The PDK used here is IHP SG13G2 with a modified .lib file: the timing, capacitance and power values were changed, while the .lef, .gds and wire RC files are unchanged. All results below are for the modified .lib, and differ from what the original PDK gives.

File: src/rtl/agu_pkg.sv
// -----------------------------------------------------------------------------
// agu_pkg
//   Shared types for the AGU fetch responder.
//   - mem_id_e      : memory space tag carried by every AGU beat
//   - beat_kind_e   : what the responder does with an accepted beat
//   - fetch_entry_t : one output queue entry {data, id, addr, is_pad}
//   - classify_beat : maps {mem_id, mem_is_null} to a beat_kind_e
// -----------------------------------------------------------------------------
package agu_pkg;

  localparam int AGU_ADDR_WIDTH = 32;
  localparam int AGU_DATA_WIDTH = 32;

  typedef enum logic [1:0] {
    ID_ACT = 2'b00,
    ID_KER = 2'b01,
    ID_OUT = 2'b10,
    ID_RSV = 2'b11
  } mem_id_e;

  typedef enum logic [1:0] {
    KIND_READ  = 2'b00,  // SRAM read, data captured one cycle later
    KIND_PAD   = 2'b01,  // zero padding, no memory access
    KIND_TOKEN = 2'b10   // writeback address token, no memory access
  } beat_kind_e;

  typedef struct packed {
    logic [AGU_DATA_WIDTH-1:0] data;
    mem_id_e                   id;
    logic [AGU_ADDR_WIDTH-1:0] addr;
    logic                      is_pad;
  } fetch_entry_t;

  // Output-space beats never touch SRAM and are never padding, even if the
  // AGU happens to flag them as null.
  function automatic beat_kind_e classify_beat(input mem_id_e id, input logic is_null);
    beat_kind_e kind;
    if (id == ID_OUT) begin
      kind = KIND_TOKEN;
    end else if (is_null) begin
      kind = KIND_PAD;
    end else begin
      kind = KIND_READ;
    end
    return kind;
  endfunction

endpackage

File: src/rtl/fetch_sync_fifo.sv
// -----------------------------------------------------------------------------
// fetch_sync_fifo
//   Register-based synchronous FIFO of fetch_entry_t with a registered
//   occupancy count. A push is accepted when full only if a pop happens in
//   the same cycle, so push+pop at full keeps occupancy unchanged.
//   Ports:
//     clk, rst    : clock, synchronous active-high reset
//     push        : write push_entry this cycle
//     push_entry  : entry to write
//     pop         : consumer takes the head entry this cycle
//     head        : current head entry (stale when empty)
//     full, empty : status flags
//     count       : number of stored entries (log2(DEPTH)+1 bits)
// -----------------------------------------------------------------------------
module fetch_sync_fifo
  import agu_pkg::*;
#(
  parameter int DEPTH = 4
) (
  input  logic                     clk,
  input  logic                     rst,
  input  logic                     push,
  input  fetch_entry_t             push_entry,
  input  logic                     pop,
  output fetch_entry_t             head,
  output logic                     full,
  output logic                     empty,
  output logic [$clog2(DEPTH):0]   count
);

  localparam int PTR_W = $clog2(DEPTH);
  localparam int CNT_W = PTR_W + 1;
  localparam logic [CNT_W-1:0] DEPTH_C = CNT_W'(DEPTH);

  fetch_entry_t     mem [DEPTH];
  logic [PTR_W-1:0] wr_ptr;
  logic [PTR_W-1:0] rd_ptr;
  logic             do_push;
  logic             do_pop;

  assign empty   = (count == '0);
  assign full    = (count == DEPTH_C);
  assign do_pop  = pop && !empty;
  assign do_push = push && (!full || do_pop);
  assign head    = mem[rd_ptr];

  // NOTE: state registers use non-blocking assignments so every flop samples
  // the pre-edge value of its inputs regardless of block ordering.
  // Pointers are power-of-two wide, so they wrap modulo DEPTH for free.
  always_ff @(posedge clk) begin
    if (rst) begin
      wr_ptr <= '0;
      rd_ptr <= '0;
      count  <= '0;
    end else begin
      if (do_push) wr_ptr <= wr_ptr + 1'b1;
      if (do_pop)  rd_ptr <= rd_ptr + 1'b1;
      count <= count + CNT_W'(do_push) - CNT_W'(do_pop);
    end
  end

  // NOTE: the storage array has no reset; the pointers and count define which
  // slots are live, and the top masks the head while the queue is empty.
  always_ff @(posedge clk) begin
    if (do_push) mem[wr_ptr] <= push_entry;
  end

endmodule

File: src/rtl/agu_fetch_responder.sv
// -----------------------------------------------------------------------------
// agu_fetch_responder
//   Responder end of the AGU address stream. Pulls beats with read_req,
//   turns each accepted beat into an SRAM read, a zero-pad entry or a
//   writeback address token, and queues results in acceptance order for the
//   PE-array feed / writeback unit. Credit-based flow control toward the AGU.
//   Ports:
//     clk, rst                    : clock, synchronous active-high reset
//     read_req                    : request next AGU beat (registered)
//     mem_addr/mem_id/mem_valid/
//     mem_is_null                 : AGU beat
//     sram_en/sram_bank/sram_addr : combinational SRAM read request
//     sram_rdata                  : SRAM data, one cycle after sram_en
//     out_valid/out_ready         : output handshake
//     out_data/out_id/out_addr/
//     out_is_pad                  : head entry of the output queue
//     busy                        : queue non-empty or beat in flight
//     err_overflow                : sticky, beat arrived with no credit
//     err_bad_id                  : sticky, beat with reserved mem_id
// -----------------------------------------------------------------------------
module agu_fetch_responder
  import agu_pkg::*;
#(
  parameter int ADDR_WIDTH = AGU_ADDR_WIDTH,
  parameter int DATA_WIDTH = AGU_DATA_WIDTH,
  parameter int FIFO_DEPTH = 4,
  parameter int SKID       = 1
) (
  input  logic                  clk,
  input  logic                  rst,
  output logic                  read_req,
  input  logic [ADDR_WIDTH-1:0] mem_addr,
  input  logic [1:0]            mem_id,
  input  logic                  mem_valid,
  input  logic                  mem_is_null,
  output logic                  sram_en,
  output logic [1:0]            sram_bank,
  output logic [ADDR_WIDTH-1:0] sram_addr,
  input  logic [DATA_WIDTH-1:0] sram_rdata,
  output logic                  out_valid,
  input  logic                  out_ready,
  output logic [DATA_WIDTH-1:0] out_data,
  output logic [1:0]            out_id,
  output logic [ADDR_WIDTH-1:0] out_addr,
  output logic                  out_is_pad,
  output logic                  busy,
  output logic                  err_overflow,
  output logic                  err_bad_id
);

  localparam int CNT_W = $clog2(FIFO_DEPTH) + 1;
  // One extra bit so credit arithmetic never wraps in intermediate terms.
  localparam int CR_W  = CNT_W + 1;
  localparam logic [CR_W-1:0] DEPTH_CR = CR_W'(FIFO_DEPTH);
  localparam logic [CR_W-1:0] SKID_CR  = CR_W'(SKID);

  // ---------------------------------------------------------------------------
  // Beat classification
  // ---------------------------------------------------------------------------
  mem_id_e    beat_id;
  beat_kind_e beat_kind;
  logic       beat_seen;
  logic       beat_bad;
  logic       beat_ok;
  logic       beat_ovf;

  logic [CNT_W-1:0] fifo_count;
  logic             fifo_full;
  logic             fifo_empty;
  logic             fifo_push;
  logic             fifo_pop;
  fetch_entry_t     fifo_head;
  fetch_entry_t     push_entry;

  logic             inflight_q;
  mem_id_e          inflight_id_q;
  logic [ADDR_WIDTH-1:0] inflight_addr_q;
  beat_kind_e       inflight_kind_q;

  logic [CR_W-1:0]  credits_free;
  logic [CR_W-1:0]  occ_next;
  logic [CR_W-1:0]  credits_next;

  assign beat_id   = mem_id_e'(mem_id);
  assign beat_kind = classify_beat(beat_id, mem_is_null);

  // The AGU side has no ready: every valid beat outside reset is looked at.
  // Reserved-id beats are rejected before credits are considered, so they
  // never consume a credit and never count as an overflow.
  assign beat_seen = mem_valid && !rst;
  assign beat_bad  = beat_seen && (beat_id == ID_RSV);
  assign beat_ok   = beat_seen && !beat_bad && (credits_free != '0);
  assign beat_ovf  = beat_seen && !beat_bad && (credits_free == '0);

  // ---------------------------------------------------------------------------
  // SRAM request: combinational in the acceptance cycle
  // ---------------------------------------------------------------------------
  assign sram_en   = beat_ok && (beat_kind == KIND_READ);
  assign sram_bank = sram_en ? mem_id   : 2'b00;
  assign sram_addr = sram_en ? mem_addr : '0;

  // ---------------------------------------------------------------------------
  // In-flight stage: every accepted beat spends exactly one cycle here so that
  // reads (waiting for sram_rdata) and non-reads stay in acceptance order.
  // ---------------------------------------------------------------------------
  always_ff @(posedge clk) begin
    if (rst) begin
      inflight_q      <= 1'b0;
      inflight_id_q   <= ID_ACT;
      inflight_addr_q <= '0;
      inflight_kind_q <= KIND_READ;
    end else begin
      inflight_q <= beat_ok;
      if (beat_ok) begin
        inflight_id_q   <= beat_id;
        inflight_addr_q <= mem_addr;
        inflight_kind_q <= beat_kind;
      end
    end
  end

  // NOTE: every field gets a value on every path through this block, so no
  // latch is inferred for push_entry.
  always_comb begin
    push_entry        = '0;
    push_entry.id     = inflight_id_q;
    push_entry.addr   = inflight_addr_q;
    push_entry.is_pad = (inflight_kind_q == KIND_PAD);
    if (inflight_kind_q == KIND_READ) begin
      push_entry.data = sram_rdata;
    end
  end

  // Credits guarantee room for the in-flight beat; the full guard only
  // protects the queue if that invariant were ever broken.
  assign fifo_pop  = out_ready && !fifo_empty;
  assign fifo_push = inflight_q && (!fifo_full || fifo_pop);

  fetch_sync_fifo #(
    .DEPTH (FIFO_DEPTH)
  ) u_fifo (
    .clk        (clk),
    .rst        (rst),
    .push       (fifo_push),
    .push_entry (push_entry),
    .pop        (fifo_pop),
    .head       (fifo_head),
    .full       (fifo_full),
    .empty      (fifo_empty),
    .count      (fifo_count)
  );

  // ---------------------------------------------------------------------------
  // Credits and read_req
  //   credits_free counts slots not yet claimed by a queued or in-flight beat.
  //   read_req is registered from the post-edge credit count, so the only
  //   unaccounted beat is the one the AGU sends in response to the current
  //   read_req; SKID credits are held back for exactly that beat.
  // ---------------------------------------------------------------------------
  assign credits_free = DEPTH_CR - CR_W'(fifo_count) - CR_W'(inflight_q);
  assign occ_next     = CR_W'(fifo_count) + CR_W'(fifo_push) - CR_W'(fifo_pop);
  assign credits_next = DEPTH_CR - occ_next - CR_W'(beat_ok);

  always_ff @(posedge clk) begin
    if (rst) begin
      read_req <= 1'b0;
    end else begin
      read_req <= (credits_next > SKID_CR);
    end
  end

  // ---------------------------------------------------------------------------
  // Sticky error flags
  // ---------------------------------------------------------------------------
  always_ff @(posedge clk) begin
    if (rst) begin
      err_overflow <= 1'b0;
      err_bad_id   <= 1'b0;
    end else begin
      if (beat_ovf) err_overflow <= 1'b1;
      if (beat_bad) err_bad_id   <= 1'b1;
    end
  end

  // ---------------------------------------------------------------------------
  // Output side: head fields are forced to zero while the queue is empty so
  // the unreset storage never leaks onto the ports.
  // ---------------------------------------------------------------------------
  assign out_valid  = !fifo_empty;
  assign out_data   = fifo_empty ? '0   : fifo_head.data;
  assign out_id     = fifo_empty ? 2'b00 : fifo_head.id;
  assign out_addr   = fifo_empty ? '0   : fifo_head.addr;
  assign out_is_pad = !fifo_empty && fifo_head.is_pad;
  assign busy       = !fifo_empty || inflight_q;

endmodule

File: config.mk
export PLATFORM = ihp-sg13g2
export DESIGN_NAME = agu_fetch_responder
export DESIGN_NICKNAME = d
export VERILOG_FILES = /design/src/rtl/agu_pkg.sv /design/src/rtl/fetch_sync_fifo.sv /design/src/rtl/agu_fetch_responder.sv
export SDC_FILE = /design/constraint.sdc
export NUM_CORES = 1
export LEC_CHECK = 0
export BUFFER_PORTS_ARGS = -buffer_cell sg13g2_buf_2
export CAP_MARGIN = 40
export CORE_UTILIZATION = 50
export DETAILED_ROUTE_END_ITERATION = 6
export LIB_FILES = /design/modified/sg13g2_stdcell_typ_1p20V_25C.lib
export PLACE_DENSITY_LB_ADDON = 0.25
export SLEW_MARGIN = 25
export SYNTH_ARGS = -nofsm -noshare
export SYNTH_HDL_FRONTEND = slang
export SYNTH_SLANG_ARGS = --single-unit
File: constraint.sdc
create_clock -name clk -period 4 [get_ports clk]
set_clock_uncertainty 0.1 [all_clocks]
set_input_delay 0.2 -clock clk [delete_from_list [all_inputs] [get_ports clk]]
set_output_delay 0.2 -clock clk [all_outputs]
set_load 0.03 [all_outputs]
File: ihp-sg13g2_excerpts/config.mk
# Some lines of ihp-sg13g2/config.mk
# A value set with ?= is a default, which the design's own settings replace.
export DONT_USE_CELLS += \
sg13g2_lgcp_1 \
sg13g2_sighold \
sg13g2_slgcp_1 \
sg13g2_dfrbp_2
export MIN_ROUTING_LAYER    ?= Metal2
export MAX_ROUTING_LAYER    ?= Metal5
File: ihp-sg13g2_excerpts/tech.lef
# Some lines of ihp-sg13g2/lef/sg13g2_tech.lef
LAYER Metal2
  TYPE ROUTING ;
  DIRECTION VERTICAL ;
  PITCH 0.48 ;
  WIDTH 0.20 ;
END Metal2
LAYER Metal3
  TYPE ROUTING ;
  DIRECTION HORIZONTAL ;
  PITCH 0.42 ;
  WIDTH 0.20 ;
END Metal3
LAYER Metal4
  TYPE ROUTING ;
  DIRECTION VERTICAL ;
  PITCH 0.48 ;
  WIDTH 0.20 ;
END Metal4
LAYER Metal5
  TYPE ROUTING ;
  DIRECTION HORIZONTAL ;
  PITCH 0.42 ;
  WIDTH 0.20 ;
END Metal5
# Some lines of ihp-sg13g2/lef/sg13g2_stdcell.lef
SITE CoreSite
  CLASS CORE ;
  SIZE 0.48 BY 3.78 ;
END CoreSite
File: ihp-sg13g2_excerpts/setRC.tcl
# Some lines of ihp-sg13g2/setRC.tcl
# Resistance in kohm and capacitance in pF, per um of wire. Final timing uses extracted values instead.
set_layer_rc -layer Metal2 -resistance 2.53519E-03 -capacitance 1.69121E-04
set_layer_rc -layer Metal3 -resistance 1.54329E-03 -capacitance 1.82832E-04
set_layer_rc -layer Metal4 -resistance 6.31424E-04 -capacitance 1.66454E-04
set_layer_rc -layer Metal5 -resistance 6.84051E-04 -capacitance 8.57431E-05
set_wire_rc -signal -resistance 2.07259E-03 -capacitance 1.73072E-04
set_wire_rc -clock -resistance 2.48603E-03 -capacitance 1.44812E-04
File: ihp-sg13g2_excerpts/modified/cells.lib
/* modified .lib (not the original values) */
/* An excerpt, not the whole library; the values are the modified ones that the flow read. Cells:
   for some kinds of gate, the type with the most instances after synthesis of the first run. It
   also covers part of the worst setup path after layout of the first run. Delay tables are given
   for some arcs of that path, cut to the rows and columns near its slews and loads. Where several
   tables fit an arc's edges, the slowest sets its delay; tables that set no delay on this path are
   left out. The other tables are samples, cut to their first index points. Everything else is left
   out. */
/* /design/modified/sg13g2_stdcell_typ_1p20V_25C.lib (modified) */
library (sg13g2_stdcell_typ_1p20V_25C) {
  delay_model : table_lookup;
  capacitive_load_unit (1,pf);
  leakage_power_unit : "1pW";
  time_unit : "1ns";
  voltage_unit : "1V";
  nom_voltage : 1.2;
  power_lut_template (POWER_7x7ds1) {
    variable_1 : input_transition_time;
    variable_2 : total_output_net_capacitance;
  }
  lu_table_template (TIMING_DELAY_7x7ds1) {
    variable_1 : input_net_transition;
    variable_2 : total_output_net_capacitance;
  }
  power_lut_template (passive_POWER_7x1ds1) {
    variable_1 : input_transition_time;
  }
  cell (sg13g2_a21oi_1) {
    area : 9.072;
    cell_leakage_power : 74.41;
    pin (Y) {
      direction : "output";
      function : "!((A1*A2)+B1)";
    }
    pin (A1) {
      direction : "input";
      capacitance : 0.00198919;
    }
    pin (A2) {
      direction : "input";
      capacitance : 0.00201266;
    }
    pin (B1) {
      direction : "input";
      capacitance : 0.00189967;
    }
  }
  cell (sg13g2_a22oi_1) {
    area : 10.8486;
    pin (Y) {
      direction : "output";
      function : "!((A1*A2)+(B1*B2))";
      timing () {
        related_pin : "B1";
        timing_sense : negative_unate;
        timing_type : combinational;
        when : "(A1 * !A2)";
        cell_rise (TIMING_DELAY_7x7ds1) {
          index_1 ("0.0186, 0.0966");
          index_2 ("0.001, 0.0234, 0.039");
          values ( \
            "0.051311, 0.170357, 0.251537", \
            "0.0788342, 0.202704, 0.284136" \
          );
        }
      }
    }
    pin (A1) {
      direction : "input";
      capacitance : 0.00204838;
    }
    pin (A2) {
      direction : "input";
      capacitance : 0.00204316;
    }
    pin (B1) {
      direction : "input";
      capacitance : 0.00200499;
    }
    pin (B2) {
      direction : "input";
      capacitance : 0.00199016;
    }
  }
  cell (sg13g2_and2_1) {
    area : 9.072;
    cell_leakage_power : 122.473;
    pin (X) {
      direction : "output";
      function : "(A*B)";
      timing () {
        related_pin : "B";
        timing_sense : positive_unate;
        timing_type : combinational;
        cell_rise (TIMING_DELAY_7x7ds1) {
          index_1 ("0.0966, 0.174, 0.3294, 0.6408");
          index_2 ("0.001, 0.0234, 0.039");
          values ( \
            "0.0997464, 0.167986, 0.210759", \
            "0.120403, 0.189816, 0.232645", \
            "0.150199, 0.222086, 0.264838", \
            "0.190997, 0.270466, 0.312761" \
          );
        }
      }
      internal_power () {
        related_pin : "B";
        rise_power (POWER_7x7ds1) {
          index_1 ("0.0186, 0.0966");
          index_2 ("0.001, 0.0234");
          values ( \
            "0.00739004, 0.00777066", \
            "0.00715689, 0.00749761" \
          );
        }
      }
    }
    pin (A) {
      direction : "input";
      capacitance : 0.0019832;
    }
    pin (B) {
      direction : "input";
      capacitance : 0.00197817;
    }
  }
  cell (sg13g2_buf_1) {
    area : 7.2576;
    cell_leakage_power : 71.7061;
    pin (X) {
      direction : "output";
      function : "A";
    }
    pin (A) {
      direction : "input";
      capacitance : 0.00210495;
    }
  }
  cell (sg13g2_buf_2) {
    area : 9.072;
    pin (X) {
      direction : "output";
      function : "A";
      timing () {
        related_pin : "A";
        timing_sense : positive_unate;
        timing_type : combinational;
        cell_rise (TIMING_DELAY_7x7ds1) {
          index_1 ("0.0186, 0.0966");
          index_2 ("0.001, 0.0468");
          values ( \
            "0.0728888, 0.164063", \
            "0.121561, 0.21414" \
          );
        }
      }
    }
    pin (A) {
      direction : "input";
      capacitance : 0.00243591;
    }
  }
  cell (sg13g2_dfrbpq_1) {
    area : 48.9888;
    cell_leakage_power : 520.726;
    pin (Q) {
      direction : "output";
      function : "IQ";
      timing () {
        related_pin : "CLK";
        timing_sense : non_unate;
        timing_type : rising_edge;
        cell_fall (TIMING_DELAY_7x7ds1) {
          index_1 ("0.0186, 0.0966");
          index_2 ("0.001, 0.0234, 0.039");
          values ( \
            "0.205199, 0.278127, 0.324162", \
            "0.255219, 0.328314, 0.374532" \
          );
        }
      }
    }
    pin (CLK) {
      direction : "input";
      capacitance : 0.00199417;
      internal_power () {
        rise_power (passive_POWER_7x1ds1) {
          index_1 ("0.0186, 0.0966, 0.174");
          values ( \
            "0.00905838, 0.00874161, 0.00876326" \
          );
        }
      }
    }
    pin (D) {
      direction : "input";
      capacitance : 0.00102213;
    }
    pin (RESET_B) {
      direction : "input";
      capacitance : 0.0036624;
    }
    ff (IQ,IQN) {
      clear : "RESET_B'";
      clocked_on : "CLK";
      next_state : "D";
    }
  }
  cell (sg13g2_inv_1) {
    area : 5.4432;
    cell_leakage_power : 57.3329;
    pin (Y) {
      direction : "output";
      function : "!(A)";
      timing () {
        related_pin : "A";
        timing_sense : negative_unate;
        timing_type : combinational;
        cell_rise (TIMING_DELAY_7x7ds1) {
          index_1 ("0.0186, 0.0966");
          index_2 ("0.001, 0.0234");
          values ( \
            "0.0228268, 0.0942356", \
            "0.0442151, 0.141391" \
          );
        }
      }
    }
    pin (A) {
      direction : "input";
      capacitance : 0.00235131;
    }
  }
  cell (sg13g2_mux2_1) {
    area : 18.144;
    cell_leakage_power : 140.413;
    pin (X) {
      direction : "output";
      function : "(!S*A0)+(S*A1)";
      timing () {
        related_pin : "A0";
        timing_sense : positive_unate;
        timing_type : combinational;
        cell_rise (TIMING_DELAY_7x7ds1) {
          index_1 ("0.0186, 0.0966, 0.174");
          index_2 ("0.001, 0.0234, 0.039");
          values ( \
            "0.0676534, 0.128128, 0.16614", \
            "0.0980647, 0.158824, 0.196918", \
            "0.118759, 0.180283, 0.2185" \
          );
        }
      }
      internal_power () {
        related_pin : "S";
        rise_power (POWER_7x7ds1) {
          index_1 ("0.0186, 0.0966");
          index_2 ("0.001, 0.0234");
          values ( \
            "0.0110737, 0.011538", \
            "0.0109622, 0.011403" \
          );
        }
      }
    }
    pin (A0) {
      direction : "input";
      capacitance : 0.00216883;
    }
    pin (A1) {
      direction : "input";
      capacitance : 0.00225;
    }
    pin (S) {
      direction : "input";
      capacitance : 0.00393924;
    }
  }
  cell (sg13g2_nand2_1) {
    area : 7.2576;
    cell_leakage_power : 58.4968;
    pin (Y) {
      direction : "output";
      function : "!(A*B)";
      timing () {
        related_pin : "A";
        timing_sense : negative_unate;
        timing_type : combinational;
        cell_rise (TIMING_DELAY_7x7ds1) {
          index_1 ("0.0186, 0.0966, 0.174");
          index_2 ("0.001, 0.0234, 0.039");
          values ( \
            "0.01772, 0.067751, 0.101475", \
            "0.0340904, 0.10102, 0.135947", \
            "0.0422599, 0.12738, 0.166479" \
          );
        }
      }
    }
    pin (A) {
      direction : "input";
      capacitance : 0.00265506;
    }
    pin (B) {
      direction : "input";
      capacitance : 0.00273987;
    }
  }
  cell (sg13g2_nor2b_1) {
    area : 9.072;
    cell_leakage_power : 135.468;
    pin (Y) {
      direction : "output";
      function : "!(A+!B_N)";
      timing () {
        related_pin : "B_N";
        timing_sense : positive_unate;
        timing_type : combinational;
        cell_fall (TIMING_DELAY_7x7ds1) {
          index_1 ("0.0966, 0.174");
          index_2 ("0.001, 0.0234");
          values ( \
            "0.101556, 0.162244", \
            "0.124359, 0.186127" \
          );
        }
      }
    }
    pin (A) {
      direction : "input";
      capacitance : 0.00213414;
    }
    pin (B_N) {
      direction : "input";
      capacitance : 0.00165413;
    }
  }
  cell (sg13g2_o21ai_1) {
    area : 9.072;
    cell_leakage_power : 88.648;
    pin (Y) {
      direction : "output";
      function : "!((A1+A2)*B1)";
      timing () {
        related_pin : "A1";
        timing_sense : negative_unate;
        timing_type : combinational;
        cell_rise (TIMING_DELAY_7x7ds1) {
          index_1 ("0.0186, 0.0966");
          index_2 ("0.001, 0.0234, 0.039");
          values ( \
            "0.0681783, 0.2281, 0.337604", \
            "0.0972553, 0.261153, 0.370945" \
          );
        }
      }
    }
    pin (A1) {
      direction : "input";
      capacitance : 0.0028321;
    }
    pin (A2) {
      direction : "input";
      capacitance : 0.0028061;
    }
    pin (B1) {
      direction : "input";
      capacitance : 0.00269609;
    }
  }
  cell (sg13g2_or2_1) {
    area : 9.072;
    cell_leakage_power : 121.789;
    pin (X) {
      direction : "output";
      function : "(A+B)";
      timing () {
        related_pin : "A";
        timing_sense : positive_unate;
        timing_type : combinational;
        cell_rise (TIMING_DELAY_7x7ds1) {
          index_1 ("0.0186, 0.0966");
          index_2 ("0.001, 0.0234");
          values ( \
            "0.0529847, 0.115001", \
            "0.0879186, 0.150426" \
          );
        }
      }
    }
    pin (A) {
      direction : "input";
      capacitance : 0.00237;
    }
    pin (B) {
      direction : "input";
      capacitance : 0.00220524;
    }
  }
  cell (sg13g2_tiehi) {
    area : 7.2576;
    cell_leakage_power : 56.3241;
    pin (L_HI) {
      direction : "output";
      function : "1";
    }
  }
  cell (sg13g2_xor2_1) {
    area : 14.5152;
    cell_leakage_power : 201.451;
    pin (X) {
      direction : "output";
      function : "(A^B)";
      timing () {
        related_pin : "A";
        timing_sense : non_unate;
        timing_type : combinational;
        cell_rise (TIMING_DELAY_7x7ds1) {
          index_1 ("0.0186, 0.0966");
          index_2 ("0.001, 0.0234");
          values ( \
            "0.0446319, 0.144907", \
            "0.0663781, 0.170063" \
          );
        }
      }
    }
    pin (A) {
      direction : "input";
      capacitance : 0.00517074;
    }
    pin (B) {
      direction : "input";
      capacitance : 0.00462205;
    }
  }
}
(results with the modified .lib)
# After elaboration in Yosys (flattened, before gate mapping)
# Memory sizes are Yosys's and may differ from the RTL's. A register that Yosys moved wholly into a read port is not among the register bits.
# Cells that the tools add are included.
# totals
regBits	47
elab_cells	61
ram_bits	268
in_bits	71
memories	1
out_inout_bits	107
# op_classes
n_lt_le_gt_ge	1
eq_ne	4
addsub	10
reduce_logical	23
muxes	12
# mem_list
memory	depth	width	rd	rd_clocked_by_memory_dff	write_ports	line_no	source
u_fifo.mem	4	67	1	1	1	fetch_sync_fifo.sv:35	fetch_entry_t mem [DEPTH];
# ops
cell	n
$mux 32	4
$sub 4x1->4	3
$logic_and 1x1->1	11
$mux 2	5
$add 2x1->2 const B	2
$add 3x1->4	1
$eq 2x2->1 const B	2
$gt 4x1->1 const B	1
$logic_not 1->1	4
$logic_not 2->1	2
$logic_not 4->1	1
$reduce_bool 4->1	1
$sub 3x3->4 const A	1
$sub 3x4->4 const A	1
$add 3x1->3	1
$eq 3x3->1 const B	1
$logic_not 3->1	1
$logic_or 1x1->1	3
$mux 1	3
$sub 3x1->3	1
$eq 2x1->1 const B	1

# Longest topological paths before layout
# Gate-level depths: netlist of the first run.
# depth
word_depth	10
ltp_mapped	9
mapped_depth_nobuf	4

# Modules after synthesis
# From an unflattened synthesis of the first run, not the netlist that was laid out.
# unflattened
cells_unflattened	1067
hier_area_um2	27297.6
# by_module_without_submodules
module	area_per_inst_um2	instances	seq_area_each_um2	cells_per_inst
fetch_sync_fifo	22607.4	1	13569.9	713
agu_fetch_responder	4690.2	1	1959.6	354

# Least setup slack after synthesis of the first run
# OpenSTA, ideal clock, no wires.
# synth_timing
path_type	register to output
from	reg u_fifo.count[1]
to	out sram_bank[0]
path_slack_ns	2.474
path_stages_with_launch	8
required_time_ns	3.700
arrival_ns	1.226
path_buffers	3
cell_sequence	dfrbpq_1 -> buf_16 -> nor2b_1 -> a22oi_1 -> nand2_1 -> buf_8 -> buf_4 -> nor3_1
# synth_between
elab_chain_cells	6
# synth_rtl
item	line_no	source
start: declaration	fetch_sync_fifo.sv:28	output logic [$clog2(DEPTH):0] count
start signal: assignment	fetch_sync_fifo.sv:58	count <= count + CNT_W'(do_push) - CNT_W'(do_pop);
$sub 3x3->4	agu_fetch_responder.sv:160	assign credits_free = DEPTH_CR - CR_W'(fifo_count) - CR_W'(inflight_q);
$sub 4x1->4	agu_fetch_responder.sv:160	
$reduce_bool 4->1	agu_fetch_responder.sv:92	assign beat_ok = beat_seen && !beat_bad && (credits_free != '0);
$logic_and 1x1->1	agu_fetch_responder.sv:92	
$logic_and 1x1->1	agu_fetch_responder.sv:98	assign sram_en = beat_ok && (beat_kind == KIND_READ);
$mux 2	agu_fetch_responder.sv:99	assign sram_bank = sram_en ? mem_id : 2'b00;
end: declaration	agu_fetch_responder.sv:37	output logic [1:0] sram_bank,
# No other way between the ends.

# Worst setup path in the final report of the first run
# layout_timing
from	reg u_fifo.count[2]
to	out sram_addr[3]
# layout_between
elab_chain_cells	6
# layout_rtl
item	line_no	source
$sub 3x3->4	agu_fetch_responder.sv:160	
$sub 4x1->4	agu_fetch_responder.sv:160	
$reduce_bool 4->1	agu_fetch_responder.sv:92	
$logic_and 1x1->1	agu_fetch_responder.sv:92	
$logic_and 1x1->1	agu_fetch_responder.sv:98	
$mux 32	agu_fetch_responder.sv:100	assign sram_addr = sram_en ? mem_addr : '0;
end: declaration	agu_fetch_responder.sv:38	output logic [ADDR_WIDTH-1:0] sram_addr,
# No other way between the ends.

# The excerpt's cells in the synthesized netlist of the first run
# synth_cells_by_type
cell	n	area_um2
dfrbpq_1	317	15529.4
mux2_1	297	5388.8
and2_1	134	1215.6
buf_1	57	413.7
nor2b_1	43	390.1
buf_2	15	136.1
o21ai_1	8	72.6
nand2_1	7	50.8
inv_1	7	38.1
a21oi_1	5	45.4
or2_1	4	36.3
xor2_1	2	29.0
a22oi_1	1	10.8
tiehi	1	7.3
types not in the excerpt (20)	156	4282.0
total	1054	27646.0

# Slew, load and delay along the final worst setup path of the first run
# With extracted wires. A load is pins plus wire; the timer also models wire resistance, so a delay can differ from the table's value at that load.
# layout_path_start
path_type	register to output
launch_clk_at_ns	0.4023
# layout_arcs
cell	pins	edges	input_wire_delay_ns	in_slew_ns	load_pF	arc_delay_ns	out_arrival_ns
dfrbpq_1	CLK->Q	rise->fall	0.0000	0.0316	0.0176	0.2674	0.6697
buf_1	A->X	fall->fall	0.0001	0.0822	0.0218	0.1711	0.8410
nor2b_1	B_N->Y	fall->fall	0.0002	0.0991	0.0056	0.1148	0.9560
a22oi_1	B1->Y	fall->rise	0.0000	0.0423	0.0162	0.1414	1.0974
and3_1	A->X	rise->rise	0.0002	0.1517	0.0487	0.2803	1.3780
buf_1	A->X	rise->rise	0.0012	0.2019	0.0242	0.2323	1.6115
buf_1	A->X	rise->rise	0.0004	0.1377	0.0372	0.2586	1.8705
buf_1	A->X	rise->rise	0.0010	0.2045	0.0333	0.2656	2.1371
and2_1	B->X	rise->rise	0.0011	0.1848	0.0076	0.1429	2.2811
buf_2	A->X	rise->rise	0.0001	0.0450	0.0375	0.1618	2.4431
# layout_capture
arrival_ns	2.4439
required_time_ns	3.7000
path_slack_ns	1.2561

(results with the modified .lib)
==> key figures, run 1 <==
Synthesis
  – Unique masters post-synth: 34
  – Area of the mapped netlist: between 20000 and 30000 µm²
  – #FFs+latches synth: 317
  – Post-synth top area share: between 50% and 60%
  – Largest area contributor in the netlist: dfrbpq_1
  – Ranking of synthesized cells by area: dfrbpq_1 (56%), mux2_1 (19%), mux4_1 (9.2%)
  – Sequential share of the synthesized area: a little under three fifths
  – Ys flop type: dfrbpq_1
  – Mapped Cells: between 1000 and 1500
  – Yosys warns: 1
  – Syn avg cell area: roughly 26 µm²

Routing
  – WL final: between 40000 and 50000 µm
  – Via count: 8860
  – Routed length per instance: between 20 and 30 µm
  – DRC viols: 0
  – DR pass1 iterations: 4
  – First DRT Iteration DRCs: around 240
  – Routed Antenna Nets: 0
  – Vias per Instance: 5.38

STA
  – Slew Limit Fails: 0
  – Hold_ws: 0.0405 ns
  – Total Negative Setup Slacks: 0 ns
  – F_max: between 0.3 and 0.4 GHz
  – Final Hold Viols: 0
  – Setup-failing EPs final: 0
  – RSZ-0062 raised after global routing: false
  – Relative slew slack: 73.5%
  – Final min period: between 2 and 3 ns
  – Slew of the pin with the lowest slew margin: 0.663 ns
  – Fin crit share: 68.6%
  – Max-fanout violation count: 0

Pwr
  – Maximum vdd drop: approximately 2900 µV
  – Total power: between 7 and 8 mW
  – LEAKAGE: roughly 1400 nW
  – Power Density: ~220 nW/µm²

Critical path
  – Crit path launch type: register
  – CP Data Required Time: between 3 and 4 ns
  – Critical path class: register to primary output
  – CP max FO: 8
  – Critical Path Sink Type: primary output
  – Critical Path AT: 2.44 ns

Floorplan
  – Core area: roughly 54000 µm²
  – Die X: roughly 270 µm
  – # Taps: 0
  – # rows: between 60 and 70
  – Io pins: about 180
  – Initial Util: approximately half
  – Die height: between 200 and 300 µm
  – Die area: ~73000 µm²

Clocking
  – CTS tree: built
  – H-tree depth: 3
  – Postcts setup bufs: 0
  – CTS Buffer Depth: 3
  – Root Buffer: buf_8
  – # resized after CTS: 0
  – CTS Buf Count: 49
  – Worst-Skew Late Latency: a little over 0.4 ns
  – Hold Buf Count CTS: 66
  – Clock Sinks: between 300 and 400
  – Clock slew at reported path FFs: about 0.03 ns

Cells and area
  – Final instance area: between 30000 and 40000 µm²
  – Filler cells: 2524
  – Nets: between 1500 and 2000
  – Layout cell share with drive strength beyond 1: between 10 and 15%
  – Area delta synth->final: 21.6%
  – N_diodes: 0

Global route
  – Global Route Metal3 Usage: between 10% and 20%
  – Total GRT Usage: under 10%
  – Metal2 GRT Util: between 10% and 20%
  – Vias in the first global route: 10100
  – Largest net degree at the start of global routing: 9
  – First-pass GRT wire length: about 71000 µm
  – Metal4 GRT Util: 0%
  – Busiest grt layer: Metal2
  – Initial antenna violation count: 0
  – GRT overflow: 0

Min path
  – Worst hold path class: input pin to register

Run status
  – Status: completed

Job
  – Max-cap violation count: 0

Placed design
  – GP Congestion: 0.520
  – Placement Cell Area: about 31000 µm²
  – Port-buffer cells: 176
  – Detailed placement HPWL: 34300 µm
==> worst paths after layout <==
check	end	slack (ns)	depth (start not counted)	from
min reg2reg	u_fifo.mem[0][23]$_DFFE_PP_	0.27	1	u_fifo.mem[0][23]$_DFFE_PP_
max reg2reg	u_fifo.mem[1][48]$_DFFE_PP_	1.67	7	u_fifo.count[2]$_SDFF_PP0_
min	u_fifo.mem[0][58]$_DFFE_PP_	0.04	3	sram_rdata[23]
max	sram_addr[3]	1.26	9	u_fifo.count[2]$_SDFF_PP0_
==> registers in the layout, summed over array words and instances (netlist names), named ones only <==
signal           flops
read_req             1
u_fifo.rd_ptr        2
err_bad_id           1
inflight_kind_q      2
inflight_id_q        2
u_fifo.mem         268
err_overflow         1
u_fifo.wr_ptr        2
u_fifo.count         3
inflight_q           1
inflight_addr_q     32
==> power breakdown <==
part / switching, mW / total (mW) / internal, mW
sequential: 0.122 / 4.06 / 3.94
clock: 0.767 / 2.45 / 1.69
combinational: 0.220 / 0.719 / 0.499
total: 1.11 / 7.24 / 6.13
==> synth_stat cells (all sizes together), types with 5 or more instances <==
| master | number |
|---|---|
| nor2b | 43 |
| mux2 | 304 |
| dfrbpq | 317 |
| inv | 9 |
| a21oi | 5 |
| nor2 | 11 |
| mux4 | 67 |
| buf | 114 |
| nor3 | 5 |
| o21ai | 8 |
| and2 | 134 |
| nand2 | 7 |
==> cell type report <==
type                    count  area (µm²)  area share, %
clock buffers              49        2030           6.03
tie cells                 318        2310           6.86
repair buffers            340        3390           10.1
multi-input cells         612       10300           30.7
clock inverters             1        7.26         0.0216
inverters                   9        52.6          0.156
flip-flops and latches    317       15500           46.2
==> through the flow <==
step | cells | util [%] | setup WS (ns)
after floorplan | 1370 | - | 2.47
after global placement | 1530 | 56.4 | 1.66
after detailed placement | 1530 | 56.4 | 1.63
after CTS | 1646 | 62.1 | 1.23
after global routing | 1646 | 62.1 | 1.03
final | 1646 | 62.1 | 1.26
==> metal layers <==
| metal | vias to the layer above | wire length [µm] |
|---|---|---|
| Metal1 | 4891 | - |
| Metal2 | 3942 | 25400 |
| Metal3 | 27 | 20300 |
| Metal4 | 0 | 113 |
| Metal5 | - | 0 |
==> logic make-up (layout without fill, tap and decap cells) <==
| kind of cell | count (synthesis) | in the layout | synth area share, % |
|---|---|---|---|
| XOR/XNOR | 3 | 3 | 0.158 |
| buffers and inverters | 123 | 399 | 6.46 |
| other | 2 | 318 | 0.0525 |
| AND/OR/NAND/NOR | 221 | 221 | 7.30 |
| AO/OA/AOI/OAI | 17 | 17 | 0.623 |
| multiplexers | 371 | 371 | 29.2 |
| flip-flops | 317 | 317 | 56.2 |
==> placed cells by master, fill, tap and decap left out, types with 5 or more instances in the layout <==
| cell | n |
|---|---|
| dfrbpq_1 | 317 |
| tiehi | 317 |
| mux2_1 | 297 |
| buf_2 | 176 |
| and2_1 | 134 |
| buf_1 | 98 |
| mux4_1 | 67 |
| dlygate4sd3_1 | 66 |
| nor2b_1 | 43 |
| buf_16 | 40 |
| nor2_1 | 11 |
| buf_8 | 9 |
| o21ai_1 | 8 |
| inv_1 | 7 |
| nand2_1 | 7 |
| mux2_2 | 7 |
| a21oi_1 | 5 |
==> critical path, stage by stage, from the launching register on <==
cell and delay (ns):
dfrbpq_1 0.27, buf_1 0.17, nor2b_1 0.11, a22oi_1 0.14, and3_1 0.28, buf_1 0.23, buf_1 0.26, buf_1 0.27
and2_1 0.14, buf_2 0.16
No activity file was read; power rests on OpenSTA's default activity.
==> run 2: changes to the inputs <==
Clock period 4 ns to 2.5 ns, I/O delays scaled along.
(results with the modified .lib)
==> run 2 against run 1 <==
Effect of this change:
- sequential power rose by 60%
- power rose by 60%
- combinational power rose by 61%
- critical endpoint is now sram_addr[2]
- cell count rose by 0.79%
- largest cell class unchanged
- routed wire length rose by 2.2%
- via count rose by 2.2%
- sequential share of layout area fell by 0.33 points
- non-clock buffer count rose by 13
- register-to-register slack got worse by 1.0 ns
- highest routed layer unchanged
==> key figures, run 2 (same netlist as run 1, synthesis figures left out) <==
Run status
  – Status: completed

Floorplan
  – Die X: approximately 270 µm
  – Die area: around 73000 µm²
  – Io pins: between 150 and 200
  – Initial Util: 51.1%
  – # rows: roughly 60
  – Core area: ~54000 µm²
  – Die height: roughly 270 µm
  – # Taps: 0

Cells and area
  – N_diodes: 0
  – Area delta synth->final: 22.5%
  – Largest register FFs: 268
  – Layout cell share with drive strength beyond 1: ~16%
  – Top reg by flops: u_fifo.mem
  – Top Registers: u_fifo.mem: 268 flops, inflight_addr_q: 32 flops, u_fifo.count: 3 flops
  – Nets: roughly 1700
  – Footprint of the multi-input gates: around 10000 µm²
  – Filler cells: between 2000 and 2500
  – Sequential cell area: roughly 16000 µm²
  – Most frequent cells in the layout: dfrbpq_1 (317), tiehi (317), mux2_1 (297)

Clocking
  – Worst-Skew Late Latency: 0.42 ns
  – CTS tree: built
  – CTS Buffer Depth: 3
  – Clock Sinks: 317
  – Root Buffer: buf_8
  – H-tree depth: 3
  – Clock slew at reported path FFs: 0.03 ns
  – CTS Buf Count: slightly below 50

Pwr
  – Maximum vdd drop: about 4800 µV
  – Total power: between 10 and 15 mW
  – Comb pwr share: about 10%
  – Power Density: roughly 340 nW/µm²
  – Pint: 9.81 mW
  – Switch share: about 15%
  – Register share of total power: between 50 and 60%
  – Switch Pwr: about 1.8 mW
  – Clock power frac: roughly 34%
  – LEAKAGE: between 1000 and 1500 nW

Placed design
  – Port-buffer cells: 176
  – GP Congestion: approximately 0.52
  – Detailed placement HPWL: ~35000 µm

Critical path
  – CP Data Required Time: approximately 2.3 ns
  – Crit path launch type: register
  – Critical Path Sink Type: primary output
  – Critical Path AT: around 2.0 ns
  – CP max FO: 8
  – Critical path class: register to primary output

Routing
  – Routed length per instance: between 20 and 30 µm
  – DRC viols: 0
  – WL final: approximately 47000 µm
  – Vias per Instance: ~5.5
  – Routed Antenna Nets: 0
  – First DRT Iteration DRCs: around 330
  – Via count: about 9100
  – DR pass1 iterations: 4

STA
  – Max-fanout violation count: 0
  – Total Negative Setup Slacks: 0 ns
  – Hold_ws: 0.0712 ns
  – Setup-failing EPs final: 0
  – Slew Limit Fails: 0
  – RSZ-0062 raised after global routing: false
  – Fin crit share: roughly nine tenths
  – F_max: 0.441 GHz
  – Final min period: ~2.3 ns
  – Final Hold Viols: 0
  – Relative slew slack: around 78%
  – Slew of the pin with the lowest slew margin: 0.563 ns

Global route
  – Initial antenna violation count: 0
  – First-pass GRT wire length: roughly 70000 µm
  – Total GRT Usage: roughly 8.4%
  – Largest net degree at the start of global routing: 9
  – Vias in the first global route: between 10000 and 15000
  – GRT overflow: 0

Job
  – Max-cap violation count: 0

Min path
  – Worst hold path class: input pin to register
==> run 2: cell count changes in the layout (fill, tap and decap cells not counted), sizes merged <==
cell / before / now
buf: 323 / 332
dlygate4sd3: 66 / 70
==> run 2: power by group through the flow <==
stage | sequential, mW | combinational, mW | clock (mW)
after CTS | 6.51 | 1.17 | 3.98
after detailed placement | 6.57 | 1.09 | 0
after floorplan | 6.47 | 0.926 | 0
after global routing | 6.55 | 1.26 | 4.15
after global placement | 6.55 | 1.07 | 0
final | 6.50 | 1.16 | 3.94
==> run 2: through the flow <==
stage	cell area [µm²]	setup WS, ns	utilization, %	std cells
CTS	33900	0.0325	62.6	1659
floorplan	29900	1.03	-	1370
global route	33900	0.0458	62.6	1659
global placement	30700	0.589	56.7	1539
finish	33900	0.235	62.6	1659
detailed placement	30700	0.508	56.7	1539
==> run 2: cell type report <==
class / instances / share of cell area [%]
clock buffer: 49 / 5.98
clock inverter: 1 / 0.0214
inverter: 9 / 0.155
multi-input combinational: 612 / 30.5
sequential: 317 / 45.9
tie: 318 / 6.81
timing repair buffer: 353 / 10.7
==> run 2: what timing repair did <==
item | in CTS | in global routing
setup buffers | 0 | 0
resized for setup | 0 | 2
endpoints found under the setup margin | 0 | 8
hold buffers | 70 | 0
hold endpoints to repair | 170 | 0
==> run 2: worst paths after layout <==
check | start | cells past startpoint | slack (ns) | end
worst max-delay path | u_fifo.count[2]$_SDFF_PP0_ | 9 | 0.23 | sram_addr[2]
worst min register to register | u_fifo.mem[0][5]$_DFFE_PP_ | 1 | 0.27 | u_fifo.mem[0][5]$_DFFE_PP_
worst min-delay path | out_ready | 5 | 0.07 | u_fifo.wr_ptr[0]$_SDFFE_PP0P_
worst max register to register | u_fifo.count[0]$_SDFF_PP0_ | 5 | 0.63 | u_fifo.mem[1][38]$_DFFE_PP_
==> run 2: critical path: stages, from the launching register on <==
cell and delay [ns]:
dfrbpq_1 0.24, buf_1 0.17, nor2b_1 0.13, a22oi_1 0.13, and3_2 0.26, buf_8 0.15
buf_8 0.11, buf_2 0.15, and2_1 0.12, buf_2 0.16
==> run 2: layer usage <==
layer | wire, µm | part of all wire [%] | up-vias | track usage (%)
Metal1 | - | - | 4907 | -
Metal2 | 26300 | 56 | 4096 | 20.8
Metal3 | 20200 | 43 | 51 | 13.4
Metal4 | 324 | 0.69 | 0 | 0.0823
Metal5 | 0 | 0 | - | 0
